**src/rtl/cache_fill_fsm_pkg.sv**
```systemverilog
// Shared definitions for the cache miss fill controller.
package cache_pkg;

  typedef enum logic {
    IDLE = 1'b0,
    FILL = 1'b1
  } fillStateT;

  localparam int WORDS_PER_BLOCK   = 8;
  localparam int BLOCK_OFFSET_BITS = 4;
  localparam int WORD_IDX_W        = 3;

endpackage

```
**src/rtl/cache_fill_fsm_if.sv**
```systemverilog
// Cache-side and memory-side signals of one fill controller.
// master: the fill controller; slave: the cache/memory environment around it.
interface cache_fill_if #(
  parameter int ADDR_W = 16,
  parameter int DATA_W = 16,
  parameter int IDX_W  = cache_pkg::WORD_IDX_W
);
  logic              miss_detected;
  logic [ADDR_W-1:0] miss_address;
  logic              memory_data_valid;
  logic [DATA_W-1:0] memory_data;
  logic              fsm_busy;
  logic              mem_read_en;
  logic [ADDR_W-1:0] memory_address;
  logic              write_data_array;
  logic [IDX_W-1:0]  word_index;
  logic [DATA_W-1:0] fill_data;
  logic              write_tag_array;

  modport master (
    input  miss_detected, miss_address, memory_data_valid, memory_data,
    output fsm_busy, mem_read_en, memory_address, write_data_array,
           word_index, fill_data, write_tag_array
  );

  modport slave (
    output miss_detected, miss_address, memory_data_valid, memory_data,
    input  fsm_busy, mem_read_en, memory_address, write_data_array,
           word_index, fill_data, write_tag_array
  );
endinterface

```
**src/rtl/cache_fill_fsm_fill_counter.sv**
```systemverilog
// Up-counter with synchronous clear and increment enable.
module fill_counter #(
  parameter int W = 4
) (
  input  logic         clk,
  input  logic         rst_n,
  input  logic         clr,
  input  logic         inc,
  output logic [W-1:0] count
);

  // Clear wins over increment so a new fill always starts from zero.
  always_ff @(posedge clk or negedge rst_n) begin
    if (!rst_n) begin
      count <= '0;
    end else if (clr) begin
      count <= '0;
    end else if (inc) begin
      count <= count + 1'b1;
    end
  end

endmodule

```
**src/rtl/cache_fill_fsm.sv**
```systemverilog
// Cache miss fill controller: stalls the CPU, streams word reads for the
// missing block, writes returned words into the data array and finally
// writes the tag. Completion is decided by counting returned valids only,
// so any memory latency works.
module cache_fill_fsm #(
  parameter int WORDS_PER_BLOCK = cache_pkg::WORDS_PER_BLOCK,
  parameter int ADDR_W          = 16,
  parameter int DATA_W          = 16
) (
  input logic          clk,
  input logic          rst_n,
  cache_fill_if.master bus
);
  import cache_pkg::*;

  localparam int IDX_W    = $clog2(WORDS_PER_BLOCK);
  localparam int CNT_W    = IDX_W + 1;
  localparam int OFFSET_W = IDX_W + 1;

  fillStateT         state;
  fillStateT         stateNext;
  logic [ADDR_W-1:0] base;
  logic              baseLoad;
  logic [CNT_W-1:0]  issueCnt;
  logic [IDX_W-1:0]  recvCnt;
  logic              inFill;
  logic              issueInc;
  logic              recvInc;
  logic              recvLast;

  assign inFill   = (state == FILL);
  assign issueInc = inFill && (issueCnt < CNT_W'(WORDS_PER_BLOCK));
  assign recvInc  = inFill && bus.memory_data_valid;
  assign recvLast = (recvCnt == IDX_W'(WORDS_PER_BLOCK - 1));

  // Counters are held at zero whenever the controller is idle.
  fill_counter #(.W(CNT_W)) u_issue_cnt (
    .clk   (clk),
    .rst_n (rst_n),
    .clr   (!inFill),
    .inc   (issueInc),
    .count (issueCnt)
  );

  fill_counter #(.W(IDX_W)) u_recv_cnt (
    .clk   (clk),
    .rst_n (rst_n),
    .clr   (!inFill),
    .inc   (recvInc),
    .count (recvCnt)
  );

  // State and block base address registers.
  always_ff @(posedge clk or negedge rst_n) begin
    if (!rst_n) begin
      state <= IDLE;
      base  <= '0;
    end else begin
      state <= stateNext;
      if (baseLoad) begin
        base <= bus.miss_address & ({ADDR_W{1'b1}} << OFFSET_W);
      end
    end
  end

  // Next-state decode and all controller outputs.
  always_comb begin
    stateNext            = state;
    baseLoad             = 1'b0;
    bus.fsm_busy         = 1'b0;
    bus.mem_read_en      = 1'b0;
    bus.memory_address   = '0;
    bus.write_data_array = 1'b0;
    bus.word_index       = '0;
    bus.fill_data        = '0;
    bus.write_tag_array  = 1'b0;
    if (state == IDLE) begin
      // Stall already in the miss cycle; forced low while reset is held.
      bus.fsm_busy = bus.miss_detected && rst_n;
      if (bus.miss_detected) begin
        baseLoad  = 1'b1;
        stateNext = FILL;
      end
    end else begin
      bus.fsm_busy         = 1'b1;
      bus.mem_read_en      = issueInc;
      bus.memory_address   = base + (ADDR_W'(issueCnt) << 1);
      bus.write_data_array = bus.memory_data_valid;
      bus.word_index       = recvCnt;
      bus.fill_data        = bus.memory_data;
      if (bus.memory_data_valid && recvLast) begin
        bus.write_tag_array = 1'b1;
        stateNext           = IDLE;
      end
    end
  end

endmodule

```
**src/flat_wrapper.sv**
```systemverilog
// flat-port wrapper written by rule: the top's interface ports become plain ports
module cache_fill_fsm_flat import cache_pkg::*;
#(
  parameter int WORDS_PER_BLOCK = cache_pkg::WORDS_PER_BLOCK,
  parameter int ADDR_W          = 16,
  parameter int DATA_W          = 16
)
  (clk, rst_n, bus_miss_detected, bus_miss_address, bus_memory_data_valid, bus_memory_data, bus_fsm_busy, bus_mem_read_en, bus_memory_address, bus_write_data_array, bus_word_index, bus_fill_data, bus_write_tag_array);
  cache_fill_if #(.ADDR_W(ADDR_W), .DATA_W(DATA_W), .IDX_W(3)) bus_i ();
  input logic clk;
  input logic rst_n;
  input wire logic [$bits(bus_i.miss_detected)-1:0] bus_miss_detected;
  input wire logic [$bits(bus_i.miss_address)-1:0] bus_miss_address;
  input wire logic [$bits(bus_i.memory_data_valid)-1:0] bus_memory_data_valid;
  input wire logic [$bits(bus_i.memory_data)-1:0] bus_memory_data;
  output wire logic [$bits(bus_i.fsm_busy)-1:0] bus_fsm_busy;
  output wire logic [$bits(bus_i.mem_read_en)-1:0] bus_mem_read_en;
  output wire logic [$bits(bus_i.memory_address)-1:0] bus_memory_address;
  output wire logic [$bits(bus_i.write_data_array)-1:0] bus_write_data_array;
  output wire logic [$bits(bus_i.word_index)-1:0] bus_word_index;
  output wire logic [$bits(bus_i.fill_data)-1:0] bus_fill_data;
  output wire logic [$bits(bus_i.write_tag_array)-1:0] bus_write_tag_array;
  assign bus_i.miss_detected = bus_miss_detected;
  assign bus_i.miss_address = bus_miss_address;
  assign bus_i.memory_data_valid = bus_memory_data_valid;
  assign bus_i.memory_data = bus_memory_data;
  assign bus_fsm_busy = bus_i.fsm_busy;
  assign bus_mem_read_en = bus_i.mem_read_en;
  assign bus_memory_address = bus_i.memory_address;
  assign bus_write_data_array = bus_i.write_data_array;
  assign bus_word_index = bus_i.word_index;
  assign bus_fill_data = bus_i.fill_data;
  assign bus_write_tag_array = bus_i.write_tag_array;
  cache_fill_fsm #(.WORDS_PER_BLOCK(WORDS_PER_BLOCK), .ADDR_W(ADDR_W), .DATA_W(DATA_W)) u_core (.clk(clk), .rst_n(rst_n), .bus(bus_i));
endmodule
```
**config.mk**
```make
export PLATFORM = asap7
export DESIGN_NAME = cache_fill_fsm_flat
export DESIGN_NICKNAME = d
export VERILOG_FILES = /design/src/rtl/cache_fill_fsm_pkg.sv /design/src/rtl/cache_fill_fsm_if.sv /design/src/rtl/cache_fill_fsm_fill_counter.sv /design/src/rtl/cache_fill_fsm.sv /design/src/flat_wrapper.sv
export SDC_FILE = /design/constraint.sdc
export NUM_CORES = 1
export LEC_CHECK = 0
export BUFFER_PORTS_ARGS = -buffer_cell BUFx2_ASAP7_75t_R
export CAP_MARGIN = 15
export CORE_ASPECT_RATIO = 0.8
export CORE_MARGIN = 1
export CORE_UTILIZATION = 42
export CORNER = WC
export DETAILED_ROUTE_END_ITERATION = 10
export PLACE_DENSITY = 0.77
export REMOVE_ABC_BUFFERS = 1
export SLEW_MARGIN = 25
export SYNTH_ARGS = -nofsm -noshare
export SYNTH_HDL_FRONTEND = slang
export SYNTH_SLANG_ARGS = --single-unit
```
**constraint.sdc**
```tcl
# times in ps, capacitances in fF
create_clock -name clk -period 390 [get_ports clk]
set_input_delay 78 -clock clk [delete_from_list [all_inputs] [get_ports clk]]
set_output_delay 78 -clock clk [all_outputs]
set_load 5 [all_outputs]
```
Yosys cells after proc, flatten, opt, wreduce, memory -nomap -nowiden:

Cells that the tools add are included.

* register bits after elaboration: 20
* output and inout port bits: 39
* word-level logic and storage cells: 31

* add/sub/neg operators: 3
* order comparisons: 1
* equality and inequality tests: 3
* muxes and demuxes: 16
* reductions and logical operators: 4

Operators by type and width (count)
* 2-to-1 mux 16 bit: 2
* adder 16 x 5 -> 16 bit: 1
* 2-to-1 mux 1 bit: 9
* 2-to-1 mux 3 bit: 3
* 2-to-1 mux 4 bit: 2
* adder 4 x 1 -> 4 bit (second input constant): 1
* logical AND 1 bit: 4
* less-than comparator 4 bit (second input constant): 1
* != test 2 bit (second input constant): 2
* adder 3 x 1 -> 3 bit (second input constant): 1
* equality test 3 bit (second input constant): 1

Depth between registers and ports, before layout:

Gate-level depths: netlist of run 1.

* word-level depth: 4
* depth in mapped cells: 6
* mapped depth without buffers: 4

Modules after synthesis:

Synthesis of run 1 repeated with hierarchy kept, for this count alone.

* cell total of the unflattened synthesis: 166
* area, all modules: 20.893 sq um

By module, submodules not included
* cache_fill_fsm: times used 1, cells an instance 126, area each 15.119 sq um, sequential area each 4.928 sq um
* fill_counter (u_core.u_issue_cnt): times used 1, cells an instance 23, area each 3.280 sq um, sequential area each 1.516 sq um
* fill_counter (u_core.u_recv_cnt): times used 1, cells an instance 17, area each 2.493 sq um, sequential area each 1.137 sq um

Worst setup path after synthesis of run 1:

Ideal clock, no wire load.

* path kind: reg2out
* start point: register u_core.u_issue_cnt.count[3]
* end point: output port bus_memory_address[9]
* arrival: 369.2 ps
* data required time: 312.0 ps
* slack: -57.2 ps
* cell stages (with the launch flop): 7
* cells stage by stage: DFFASRHQNx1 -> BUFx6f -> OR4x1 -> BUFx6f -> OR3x1 -> XOR2x2 -> AND2x2

* word-level cells in the longest chain between the ends: 2

Ends and longest elaborated chain
* from (decl): line cache_fill_fsm_fill_counter.sv:9 `output logic [W-1:0] count`
* from (signal assigned): line cache_fill_fsm_fill_counter.sv:19 `count <= count + 1'b1;`
* adder 16 x 5 -> 16 bit: line cache_fill_fsm.sv:87 `bus.memory_address = base + (ADDR_W'(issueCnt) << 1);`
* 2-to-1 mux 16 bit: line cache_fill_fsm.sv:77 `if (state == IDLE) begin`
* to (decl): line flat_wrapper.sv:18 `output wire logic [$bits(bus_i.memory_address)-1:0] bus_memory_address;`

Every way passes these cells.

Worst setup path after layout of run 1:

* start point: register u_core.base[4]
* end point: output port bus_memory_address[15]

* word-level cells in the longest chain between the ends: 2

Ends and longest elaborated chain
* from (decl): line cache_fill_fsm.sv:22 `logic [ADDR_W-1:0] base;`
* from (signal assigned): line cache_fill_fsm.sv:61 `base <= bus.miss_address & ({ADDR_W{1'b1}} << OFFSET_W);`
* adder 16 x 5 -> 16 bit: line cache_fill_fsm.sv:87
* 2-to-1 mux 16 bit: line cache_fill_fsm.sv:77

Every way passes these cells.

==> run metrics, run 1 <==
status complete, but fails checks; failing checks setup timing; worst rel slew slack 0.5659; routing usage on M2 0.1515; Cell Pwr Density 14890 nW/um^2; DIE WIDTH 9.446 um; cells after synthesis 141; Worst setup SP type register; Iter 0 DRT Violations 38; Worst Setup SP u_core.base[4]; Hold Crit Class in -> reg; Final Hold Fails 0; Setup WS post-layout -123.4 ps; vias per cell 5.746; leakage 362.9 nW; Final ANT Viol Nets 0; FF+latch count, synth 20; via count 1672; most frequent cells in the layout 62 x BUFx2, 26 x BUFx6f, 20 x DFFASRHQNx1, 20 x TIEHIx1, 19 x AND2x4; Initial Util 0.4442; Post-CTS Hold Buffers 0; setup total negative slack -1423 ps; crit-path cells OR4x1, OR3x2, OR3x1, AND3x2, BUFx6f; Final Power 454.1 uW; CP Class reg -> out; largest net degree at the start of global routing 27; min-delay src bus_miss_address[7]; CP arrival 435 ps; fmax 1.948 GHz; Critical R2R Launch u_core.u_issue_cnt.count[3]; post-synthesis cell type count 22; hold depth 2; mapped cell area 18.63 sq um; Final nets 286; Crit-path slowest cell DFFASRHQNx1; crit-path max FO 6; FF-to-FF End u_core.u_issue_cnt.count[2]; FP Rows 21; antenna cell count 0; share of cells above drive strength 1 0.5462; Max stage delay on crit path 103 ps; grt M3 use 0.1229; Ys Warns 1; Slew Limit Fails 0; Syn Area/Cell 0.1321 sq um; unrepaired setup endpoints after global routing yes; Worst-Margin Slew 138.9 ps; Seq/Total Area, Yosys 0.4069; Final setup viols 32; port bufs 69; CTS tree built; placement-stage worst setup slack -48.46 ps; Worst Setup End Kind primary output; DIE AREA 75.16 sq um; R2R Setup Slk 57 ps; average wire per standard cell 1.612 um; Peak VDD IR 5419 uV; WP data required 312 ps; Worst Skew 7.079 ps; first-pass GRT wire length 646 um; Pre-antenna DRT Iters 2; Max-Cap Viols 0; Root Driver BUFx2; CTS max path bufs 2; DRT Wirelength 469 um; Worst-path clk slew 53 ps; min cycle time layout 513.4 ps; Synth-to-Final Area Change 63.62%; Clock Sink Count 20; vias in the first global route 1553; Clock Latency Late Sink 69 ps; gpl congestion 0.4858; reg2reg path depth 5; hold path endpoint u_core.base[7]; GRT M4 Usage 0.03998; H-tree Lvls 1; part of the cycle the worst path needs 1.317; detailed placer's ending HPWL 334.8 um; IO Pins 75; DIE HEIGHT 7.957 um; Total GRT Usage 0.06681; GRT busiest layer M2; Core Region 41.95 sq um; # DRC 0; most common cell after layout, fill and taps aside BUFx2; Num CTS Buffers 3; grt total ovfl 0
-- layout make-up --
cell class,instances,area [sq um]
inverter,4,0.2041
clock buffer,4,0.3937
multi-input combinational,105,11.02
fill,200,11.46
tap,42,1.225
tie,21,0.9185
timing repair buffer,95,9.142
sequential,20,7.582
-- sequential cells by signal, summed over array words and instances, names as in the netlist --
register                  cells
u_core.base                  12
u_core.u_recv_cnt.count       3
u_core.u_issue_cnt.count      4
u_core.inFill                 1
-- Yosys cell counts (all sizes together) --
cell | instances | area, sq um
AND2 | 24 | 2.100
AND3 | 13 | 1.166
AO21 | 13 | 1.137
AOI21 | 2 | 0.2333
BUF | 10 | 0.8748
DFFASRHQN | 20 | 7.582
INV | 4 | 0.1750
NAND2 | 9 | 0.7873
NOR2 | 17 | 1.487
OA21 | 1 | 0.1021
OAI21 | 6 | 0.6998
OR2 | 3 | 0.2916
OR3 | 9 | 0.8019
OR4 | 3 | 0.3062
TIEHI | 1 | 0.04374
TIELO | 1 | 0.04374
XNOR2 | 1 | 0.1604
XOR2 | 4 | 0.6415
-- timing repair --
action                     4_1_cts  5_1_grt
gates cloned                     0        4
setup buffers                    3        5
pin swaps                        7        6
gates resized for setup         43       66
setup endpoints to repair       38       36
-- logic make-up after synthesis --
logic type | share of synthesized area
and+or+nand+nor | 0.3725
AOI/OAI and AO/OA | 0.1166
DFF | 0.4069
buffers and inverters | 0.05634
xor gates and xnor gates | 0.04304
other | 0.004695
-- report_power, final --
group          switching (mW)  internal (mW)
registers              0.0186         0.0805
clock network          0.0141         0.0129
logic                   0.161          0.166
total                   0.194          0.260
-- per-stage QoR --
stage | hold slack, ps | instances | util | instance area [sq um]
finish | 30.01 | 291 | 0.7268 | 30.49
detailed placement | 111.4 | 279 | 0.6250 | 26.21
global placement | 110.5 | 279 | 0.6250 | 26.21
CTS | 28.12 | 285 | 0.6601 | 27.69
floorplan | 49.75 | 150 | - | 18.59
global route | 24.38 | 291 | 0.7268 | 30.49
-- critical path: cells and delay by family, from the launching register on --
| family | cells | cell delay [ps] |
|---|---|---|
| AND/OR/NAND/NOR | 4 | 234 |
| buffers and inverters | 1 | 29 |
| flip-flops | 1 | 103 |
-- metal layers --
| metal | routed length (um) | part of all wire |
|---|---|---|
| M3 | 203 | 0.43 |
| M6 | 0 | 0 |
| M5 | 19 | 0.041 |
| M4 | 77 | 0.16 |
| M2 | 169 | 0.36 |
| M7 | 0 | 0 |
-- worst max-delay path by stage --
| stage | end | cells after the start |
|---|---|---|
| finish | bus_memory_address[15] | 5 |
| global placement | bus_memory_address[15] | 5 |
| CTS | bus_memory_address[15] | 5 |
| detailed placement | bus_memory_address[15] | 5 |
| global route | bus_memory_address[15] | 5 |
| floorplan | bus_memory_address[14] | 3 |
(Power assumes the default switching activity.)
==> inputs of run 2 (changes only) <==
- ABC_AREA: default -> 1
- CORE_UTILIZATION: 42 -> 43
==> run metrics, run 2 <==
Worst Skew 6.806 ps (was 7.079 ps); mapped cell area 20.22 sq um (was 18.63 sq um); Clock Sink Count 20 (unchanged); Worst-Margin Slew 135.3 ps (was 138.9 ps); unrepaired setup endpoints after global routing yes (unchanged); via count 1965 (was 1672); Final Hold Fails 0 (unchanged); crit-path most repeated cell NOR2x2; Critical Path Stages 6 (was 5); min cycle time layout 463.9 ps (was 513.4 ps); worst rel slew slack 0.5770 (was 0.5659); CTS max path bufs 2 (unchanged); detailed placer's ending HPWL 352.8 um (was 334.8 um); top cell type's share of synthesized area 0.3749 (was 0.4069); Peak VDD IR 6153 uV (was 5419 uV); WP data required 312 ps (about the same); leakage 480.5 nW (was 362.9 nW); vias in the first global route 1958 (was 1553); Initial Util 0.4471 (was 0.4442); Max-Cap Viols 0 (unchanged); DIE AREA 78.63 sq um (was 75.16 sq um); Syn Area/Cell 0.1248 sq um (was 0.1321 sq um); reg2reg path depth 6 (was 5); crit-path cells NOR2x2, NAND2x2, NOR2x2, XOR2x1, NOR2x2, BUFx6f (was OR4x1, OR3x2, OR3x1, AND3x2, BUFx6f); Async S/R FF share, synth 1.000 (unchanged); FF+latch count, synth 20 (unchanged); hold depth 2 (unchanged); Ys Warns 1 (unchanged); fillers 199 (was 200); R2R Setup Slk 19 ps (was 57 ps); most frequent cells in the layout 46 x BUFx2, 42 x BUFx6f, 21 x AO21x1, 20 x DFFASRHQNx1, 20 x TIEHIx1 (was 62 x BUFx2, 26 x BUFx6f, 20 x DFFASRHQNx1, 20 x TIEHIx1, 19 x AND2x4); Final ANT Viol Nets 0 (unchanged); Hold WS 28.83 ps (was 30.01 ps); DIE HEIGHT 8.134 um (was 7.957 um); Post-CTS Hold Buffers 0 (unchanged); part of the cycle the worst path needs 1.189 (was 1.317); Root Driver BUFx2 (unchanged); hold path endpoint u_core.base[9] (was u_core.base[7]); Max stage delay on crit path 113 ps (was 103 ps); port bufs 69 (unchanged); grt total ovfl 0 (unchanged); FF-to-FF End u_core.base[10] (was u_core.u_issue_cnt.count[2]); Worst Setup End Kind primary output (unchanged); Final Power 540.3 uW (was 454.1 uW); Num CTS Buffers 3 (unchanged); antenna cell count 0 (unchanged); fmax 2.156 GHz (was 1.948 GHz); Clock Latency Late Sink 71 ps (was 69 ps); Largest regs u_core.base: 12 flops, u_core.u_issue_cnt.count: 4 flops, u_core.u_recv_cnt.count: 3 flops (unchanged); Hold Crit Class in -> reg (unchanged); gpl congestion 0.5072 (was 0.4858); # DRC 0 (unchanged); Worst-path clk slew 58 ps (was 53 ps); setup total negative slack -1589 ps (was -1423 ps); CP Class reg -> out (unchanged); DIE WIDTH 9.667 um (was 9.446 um); largest net degree at the start of global routing 21 (was 27); Crit-path slowest cell DFFASRHQNx1 (unchanged); Setup WS post-layout -73.86 ps (was -123.4 ps); Slew Limit Fails 0 (unchanged); Critical R2R Launch u_core.inFill (was u_core.u_issue_cnt.count[3]); Core Region 45.23 sq um (was 41.95 sq um); Cell Pwr Density 15210 nW/um^2 (was 14890 nW/um^2); cells after synthesis 162 (was 141); IO Pins 75 (unchanged); Total GRT Usage 0.09365 (was 0.06681); average wire per standard cell 1.787 um (was 1.612 um); Worst setup SP type register (unchanged); Pre-antenna DRT Iters 2 (unchanged); share of cells above drive strength 1 0.5493 (was 0.5462); Iter 0 DRT Violations 35 (was 38); first-pass GRT wire length 908 um (was 646 um); crit path buf inv count 1 (unchanged); CTS tree built (unchanged); H-tree Lvls 1 (unchanged); CP arrival 386 ps (was 435 ps); count leader, synth NOR2x1 (was AND2x2); failing checks setup timing (unchanged); crit-path max FO 5 (was 6); FP Rows 22 (was 21); cells taking the most area after synthesis DFFASRHQNx1 37%, NOR2x1 9.9%, AND2x2 9.1% (was DFFASRHQNx1 41%, AND2x2 11%, NOR2x1 8.0%); largest area contributor in the netlist DFFASRHQNx1 (unchanged); Reg with most FFs u_core.base (unchanged); Top FF cell, synth DFFASRHQNx1 (unchanged); min-delay src bus_miss_address[9] (was bus_miss_address[7]); max reg flops 12 (unchanged); Final setup viols 38 (was 32); Seq/Total Area, Yosys 0.3749 (was 0.4069); Crit path max-delay family simple AND/OR/NAND/NOR gates (unchanged); post-synthesis cell type count 21 (was 22); DRT Wirelength 586 um (was 469 um); top cells by count, synth 23 x NOR2x1, 21 x AND2x2, 21 x AO21x1 (was 24 x AND2x2, 20 x DFFASRHQNx1, 17 x NOR2x1); most common cell after layout, fill and taps aside BUFx2 (unchanged); status complete, but fails checks (unchanged); Util after Layout 0.7856 (was 0.7268); vias per cell 5.991 (was 5.746); Final nets 321 (was 286); Synth-to-Final Area Change 75.71% (was 63.62%)
==> run 2: changes by cell type after synthesis, sizes merged, moves of 6 or more <==
cell | previous run | this run
AOI21 | 2 | 8
AO21 | 13 | 21
OR3 | 9 | 0
NOR2 | 17 | 30
INV | 4 | 18
==> run 2: cells by family after synthesis <==
kind of cell | Yosys count | share of synthesized area
xor gates and xnor gates | 1 | 0.008652
and+or+nand+nor | 76 | 0.3583
DFF | 20 | 0.3749
AOI/OAI and AO/OA | 38 | 0.1875
other | 2 | 0.004326
buffers and inverters | 25 | 0.06633
==> run 2: stage by stage <==
step	worst slack [ps]	cell area, sq um	cells
2_1_floorplan	-126.8	20.51	174
3_3_place_gp	-6.494	28.04	302
3_5_place_dp	-8.270	28.04	302
4_1_cts	-71.57	34.82	325
5_1_grt	-90.63	35.53	328
6_report	-73.86	35.53	328
==> run 2: routing by layer <==
layer	vias up	wire length, um	part of all wire	track usage
M1	734	-	-	-
M6	0	0	0	0
M4	47	65	0.11	0.04639
M7	-	0	0	0
M2	1045	168	0.29	0.1682
M5	0	34	0.058	0.03428
M3	139	317	0.54	0.2051
==> run 2: area by class of cell <==
type	instances	area, sq um	share of cell area
multi-input cells	116	12.93	0.3640
repair buffers	105	11.53	0.3246
flip-flops and latches	20	7.582	0.2134
well taps	44	1.283	0.03611
tie cells	21	0.9185	0.02585
inverters	18	0.8894	0.02503
clock buffers	4	0.3937	0.01108
==> run 2: worst max path at each step <==
stage,from,to,slack (ps)
after floorplan,u_core.inFill,bus_memory_address[8],-127
after global placement,u_core.u_issue_cnt.count[3],bus_memory_address[11],-6
after detailed placement,u_core.base[4],bus_memory_address[11],-8
after CTS,u_core.base[4],bus_memory_address[8],-72
after global routing,u_core.base[4],bus_memory_address[8],-91
final,u_core.base[4],bus_memory_address[11],-74
==> run 2: repair_timing <==
item	in CTS	in global routing
setup buffers	13	9
resized for setup	149	22
cloned	6	0
endpoints found under the setup margin	37	44
pin swaps	13	16
==> run 2: report_power, final <==
| part | leakage, nW | switching, mW | internal [mW] |
|---|---|---|---|
| combinational | 428 | 0.199 | 0.206 |
| clock | 6.13 | 0.0154 | 0.0129 |
| sequential | 46.7 | 0.0252 | 0.0806 |
| total | 481 | 0.240 | 0.300 |
==> inputs of run 3 (changes only) <==
- SETUP_SLACK_MARGIN: default -> 50.0
==> run metrics, run 3 (synthesis gave the netlist of run 2 again) <==
Reg with most FFs u_core.base (unchanged); register area 7.582 sq um (unchanged); Clock Latency Late Sink 71 ps (about the same); WP data required 312 ps (about the same); Final nets 325 (was 321); non-filler cells, final 332 (was 328); Net Sw Power 241.2 uW (was 239.7 uW); Peak VDD IR 6095 uV (was 6153 uV); DRT Wirelength 582 um (was 586 um); Post-CTS Hold Buffers 0 (unchanged); crit-path cells NOR2x2, NAND2x2, NOR2x2, XOR2x1, NOR2x2, BUFx6f (unchanged); Max stage delay on crit path 111 ps (was 113 ps); via count 1997 (was 1965); CTS tree built (unchanged); average wire per standard cell 1.753 um (was 1.787 um); routed length on M3 301 um (was 317 um); part of the cycle the worst path needs 1.184 (was 1.189); unrepaired setup endpoints after global routing yes (unchanged); CTS max path bufs 2 (unchanged); Worst-path clk slew 57 ps (was 58 ps); H-tree Lvls 1 (unchanged); Worst Setup End Kind primary output (unchanged); Largest regs u_core.base: 12 flops, u_core.u_issue_cnt.count: 4 flops, u_core.u_recv_cnt.count: 3 flops (unchanged); Crit-path slowest cell DFFASRHQNx1 (unchanged); Max-Cap Viols 0 (unchanged); M4 WL 75 um (was 65 um); worst rel slew slack 0.5773 (was 0.5770); Int Pwr 305.2 uW (was 300.1 uW); share of cells above drive strength 1 0.5590 (was 0.5493); DIE HEIGHT 8.134 um (unchanged); Worst Skew 6.627 ps (was 6.806 ps); grt total ovfl 0 (unchanged); vias per cell 6.015 (was 5.991); first-pass GRT wire length 901 um (was 908 um); Worst-Margin Slew 135.3 ps (about the same); CP Class reg -> out (unchanged); Hold Crit Class in -> reg (unchanged); leakage 487.4 nW (was 480.5 nW); crit-path max FO 5 (unchanged); Final setup viols 38 (unchanged); Gate power share 0.755 (was 0.752); Setup WS post-layout -71.73 ps (was -73.86 ps); detailed placer's ending HPWL 352.8 um (unchanged); Final ANT Viol Nets 0 (unchanged); DIE WIDTH 9.667 um (unchanged); most common cell after layout, fill and taps aside BUFx2 (unchanged); Total GRT Usage 0.09244 (was 0.09365); crit-path most repeated cell NOR2x2 (unchanged); Num CTS Buffers 3 (unchanged); Synth-to-Final Area Change 77.65% (was 75.71%); status complete, but fails checks (unchanged); crit path buf inv count 1 (unchanged); Worst setup SP type register (unchanged); most frequent cells in the layout 48 x BUFx2, 43 x BUFx6f, 21 x AO21x1, 20 x DFFASRHQNx1, 20 x TIEHIx1 (was 46 x BUFx2, 42 x BUFx6f, 21 x AO21x1, 20 x DFFASRHQNx1, 20 x TIEHIx1); Clock Sink Count 20 (unchanged); Core Region 45.23 sq um (unchanged); failing checks setup timing (unchanged); DIE AREA 78.63 sq um (unchanged); Final Hold Fails 0 (unchanged); placed cell count 302 (unchanged); top sig layer M5 (unchanged); Util after Layout 0.7943 (was 0.7856); Slew Limit Fails 0 (unchanged); routed length on M2 167 um (was 168 um); port bufs 69 (unchanged); Iter 0 DRT Violations 26 (was 35); Clk pwr share 0.052 (about the same); FP Rows 22 (unchanged); gpl congestion 0.5072 (unchanged); Root Driver BUFx2 (unchanged); Initial Util 0.4471 (unchanged); largest net degree at the start of global routing 21 (unchanged); Crit path max-delay family simple AND/OR/NAND/NOR gates (unchanged); # DRC 0 (unchanged); fmax 2.166 GHz (was 2.156 GHz); Sw Ratio 0.4410 (was 0.4437); Final Power 546.8 uW (was 540.3 uW); max reg flops 12 (unchanged); CP arrival 384 ps (was 386 ps); antenna cell count 0 (unchanged); fillers 184 (was 199); Pre-antenna DRT Iters 2 (unchanged); Cell Pwr Density 15220 nW/um^2 (was 15210 nW/um^2); share of total power in sequential cells 0.194 (was 0.196); min cycle time layout 461.7 ps (was 463.9 ps); area of the multi-input gates 12.93 sq um (unchanged); IO Pins 75 (unchanged); vias in the first global route 1944 (was 1958)
==> run 3: cell types whose count changed in the layout (fill, tap and decap cells not counted), sizes merged <==
| cell | delta |
|---|---|
| BUF | +4 |
==> run 3: power by group through the flow <==
stage | sequential (mW) | clock, mW | combinational (mW)
CTS | 0.104 | 0.0280 | 0.391
global route | 0.108 | 0.0295 | 0.426
finish | 0.106 | 0.0282 | 0.413
detailed placement | 0.104 | 0 | 0.279
floorplan | 0.114 | 0 | 0.193
global placement | 0.103 | 0 | 0.277
==> run 3: metal layers <==
layer / vias up / global-route usage
M4: 49 / 0.04261
M3: 162 / 0.1983
M6: 0 / 0
M5: 0 / 0.03591
M7: - / 0
M1: 742 / -
M2: 1044 / 0.1722
==> run 3: path summary, 6_finish.rpt <==
kind	start	end	slack, ps	cells past startpoint
worst max register to register	u_core.inFill	u_core.u_recv_cnt.count[0]	33	7
worst min register to register	u_core.u_issue_cnt.count[2]	u_core.u_issue_cnt.count[2]	104	1
worst min-delay path	bus_miss_address[9]	u_core.base[9]	29	2
worst max-delay path	u_core.u_issue_cnt.count[3]	bus_memory_address[11]	-72	6
min in group asynchronous	rst_n	u_core.u_recv_cnt.count[2]	41	2
max in group asynchronous	rst_n	u_core.base[9]	308	2
==> run 3: layout make-up <==
class,instances,area share
tap,44,0.03571
timing repair buffer,109,0.3316
clock buffer,4,0.01096
tie,21,0.02557
multi-input combinational,116,0.3600
sequential,20,0.2110
inverter,18,0.02516
==> run 3: stage by stage <==
step	hold slack (ps)	setup TNS, ps	setup slack [ps]	cell area, sq um
2_1_floorplan	49.75	-3020	-126.8	20.51
3_3_place_gp	96.00	-6.494	-6.494	28.04
3_5_place_dp	94.18	-18.93	-8.270	28.04
4_1_cts	28.23	-1451	-71.57	35.02
5_1_grt	25.47	-2160	-89.25	35.93
6_report	28.69	-1699	-71.73	35.93
==> run 3: repair_timing <==
action | in CTS | in global routing
gates resized for setup | 155 | 8
gates cloned | 6 | 0
pin swaps | 13 | 13
setup buffers | 14 | 6
setup endpoints to repair | 46 | 48
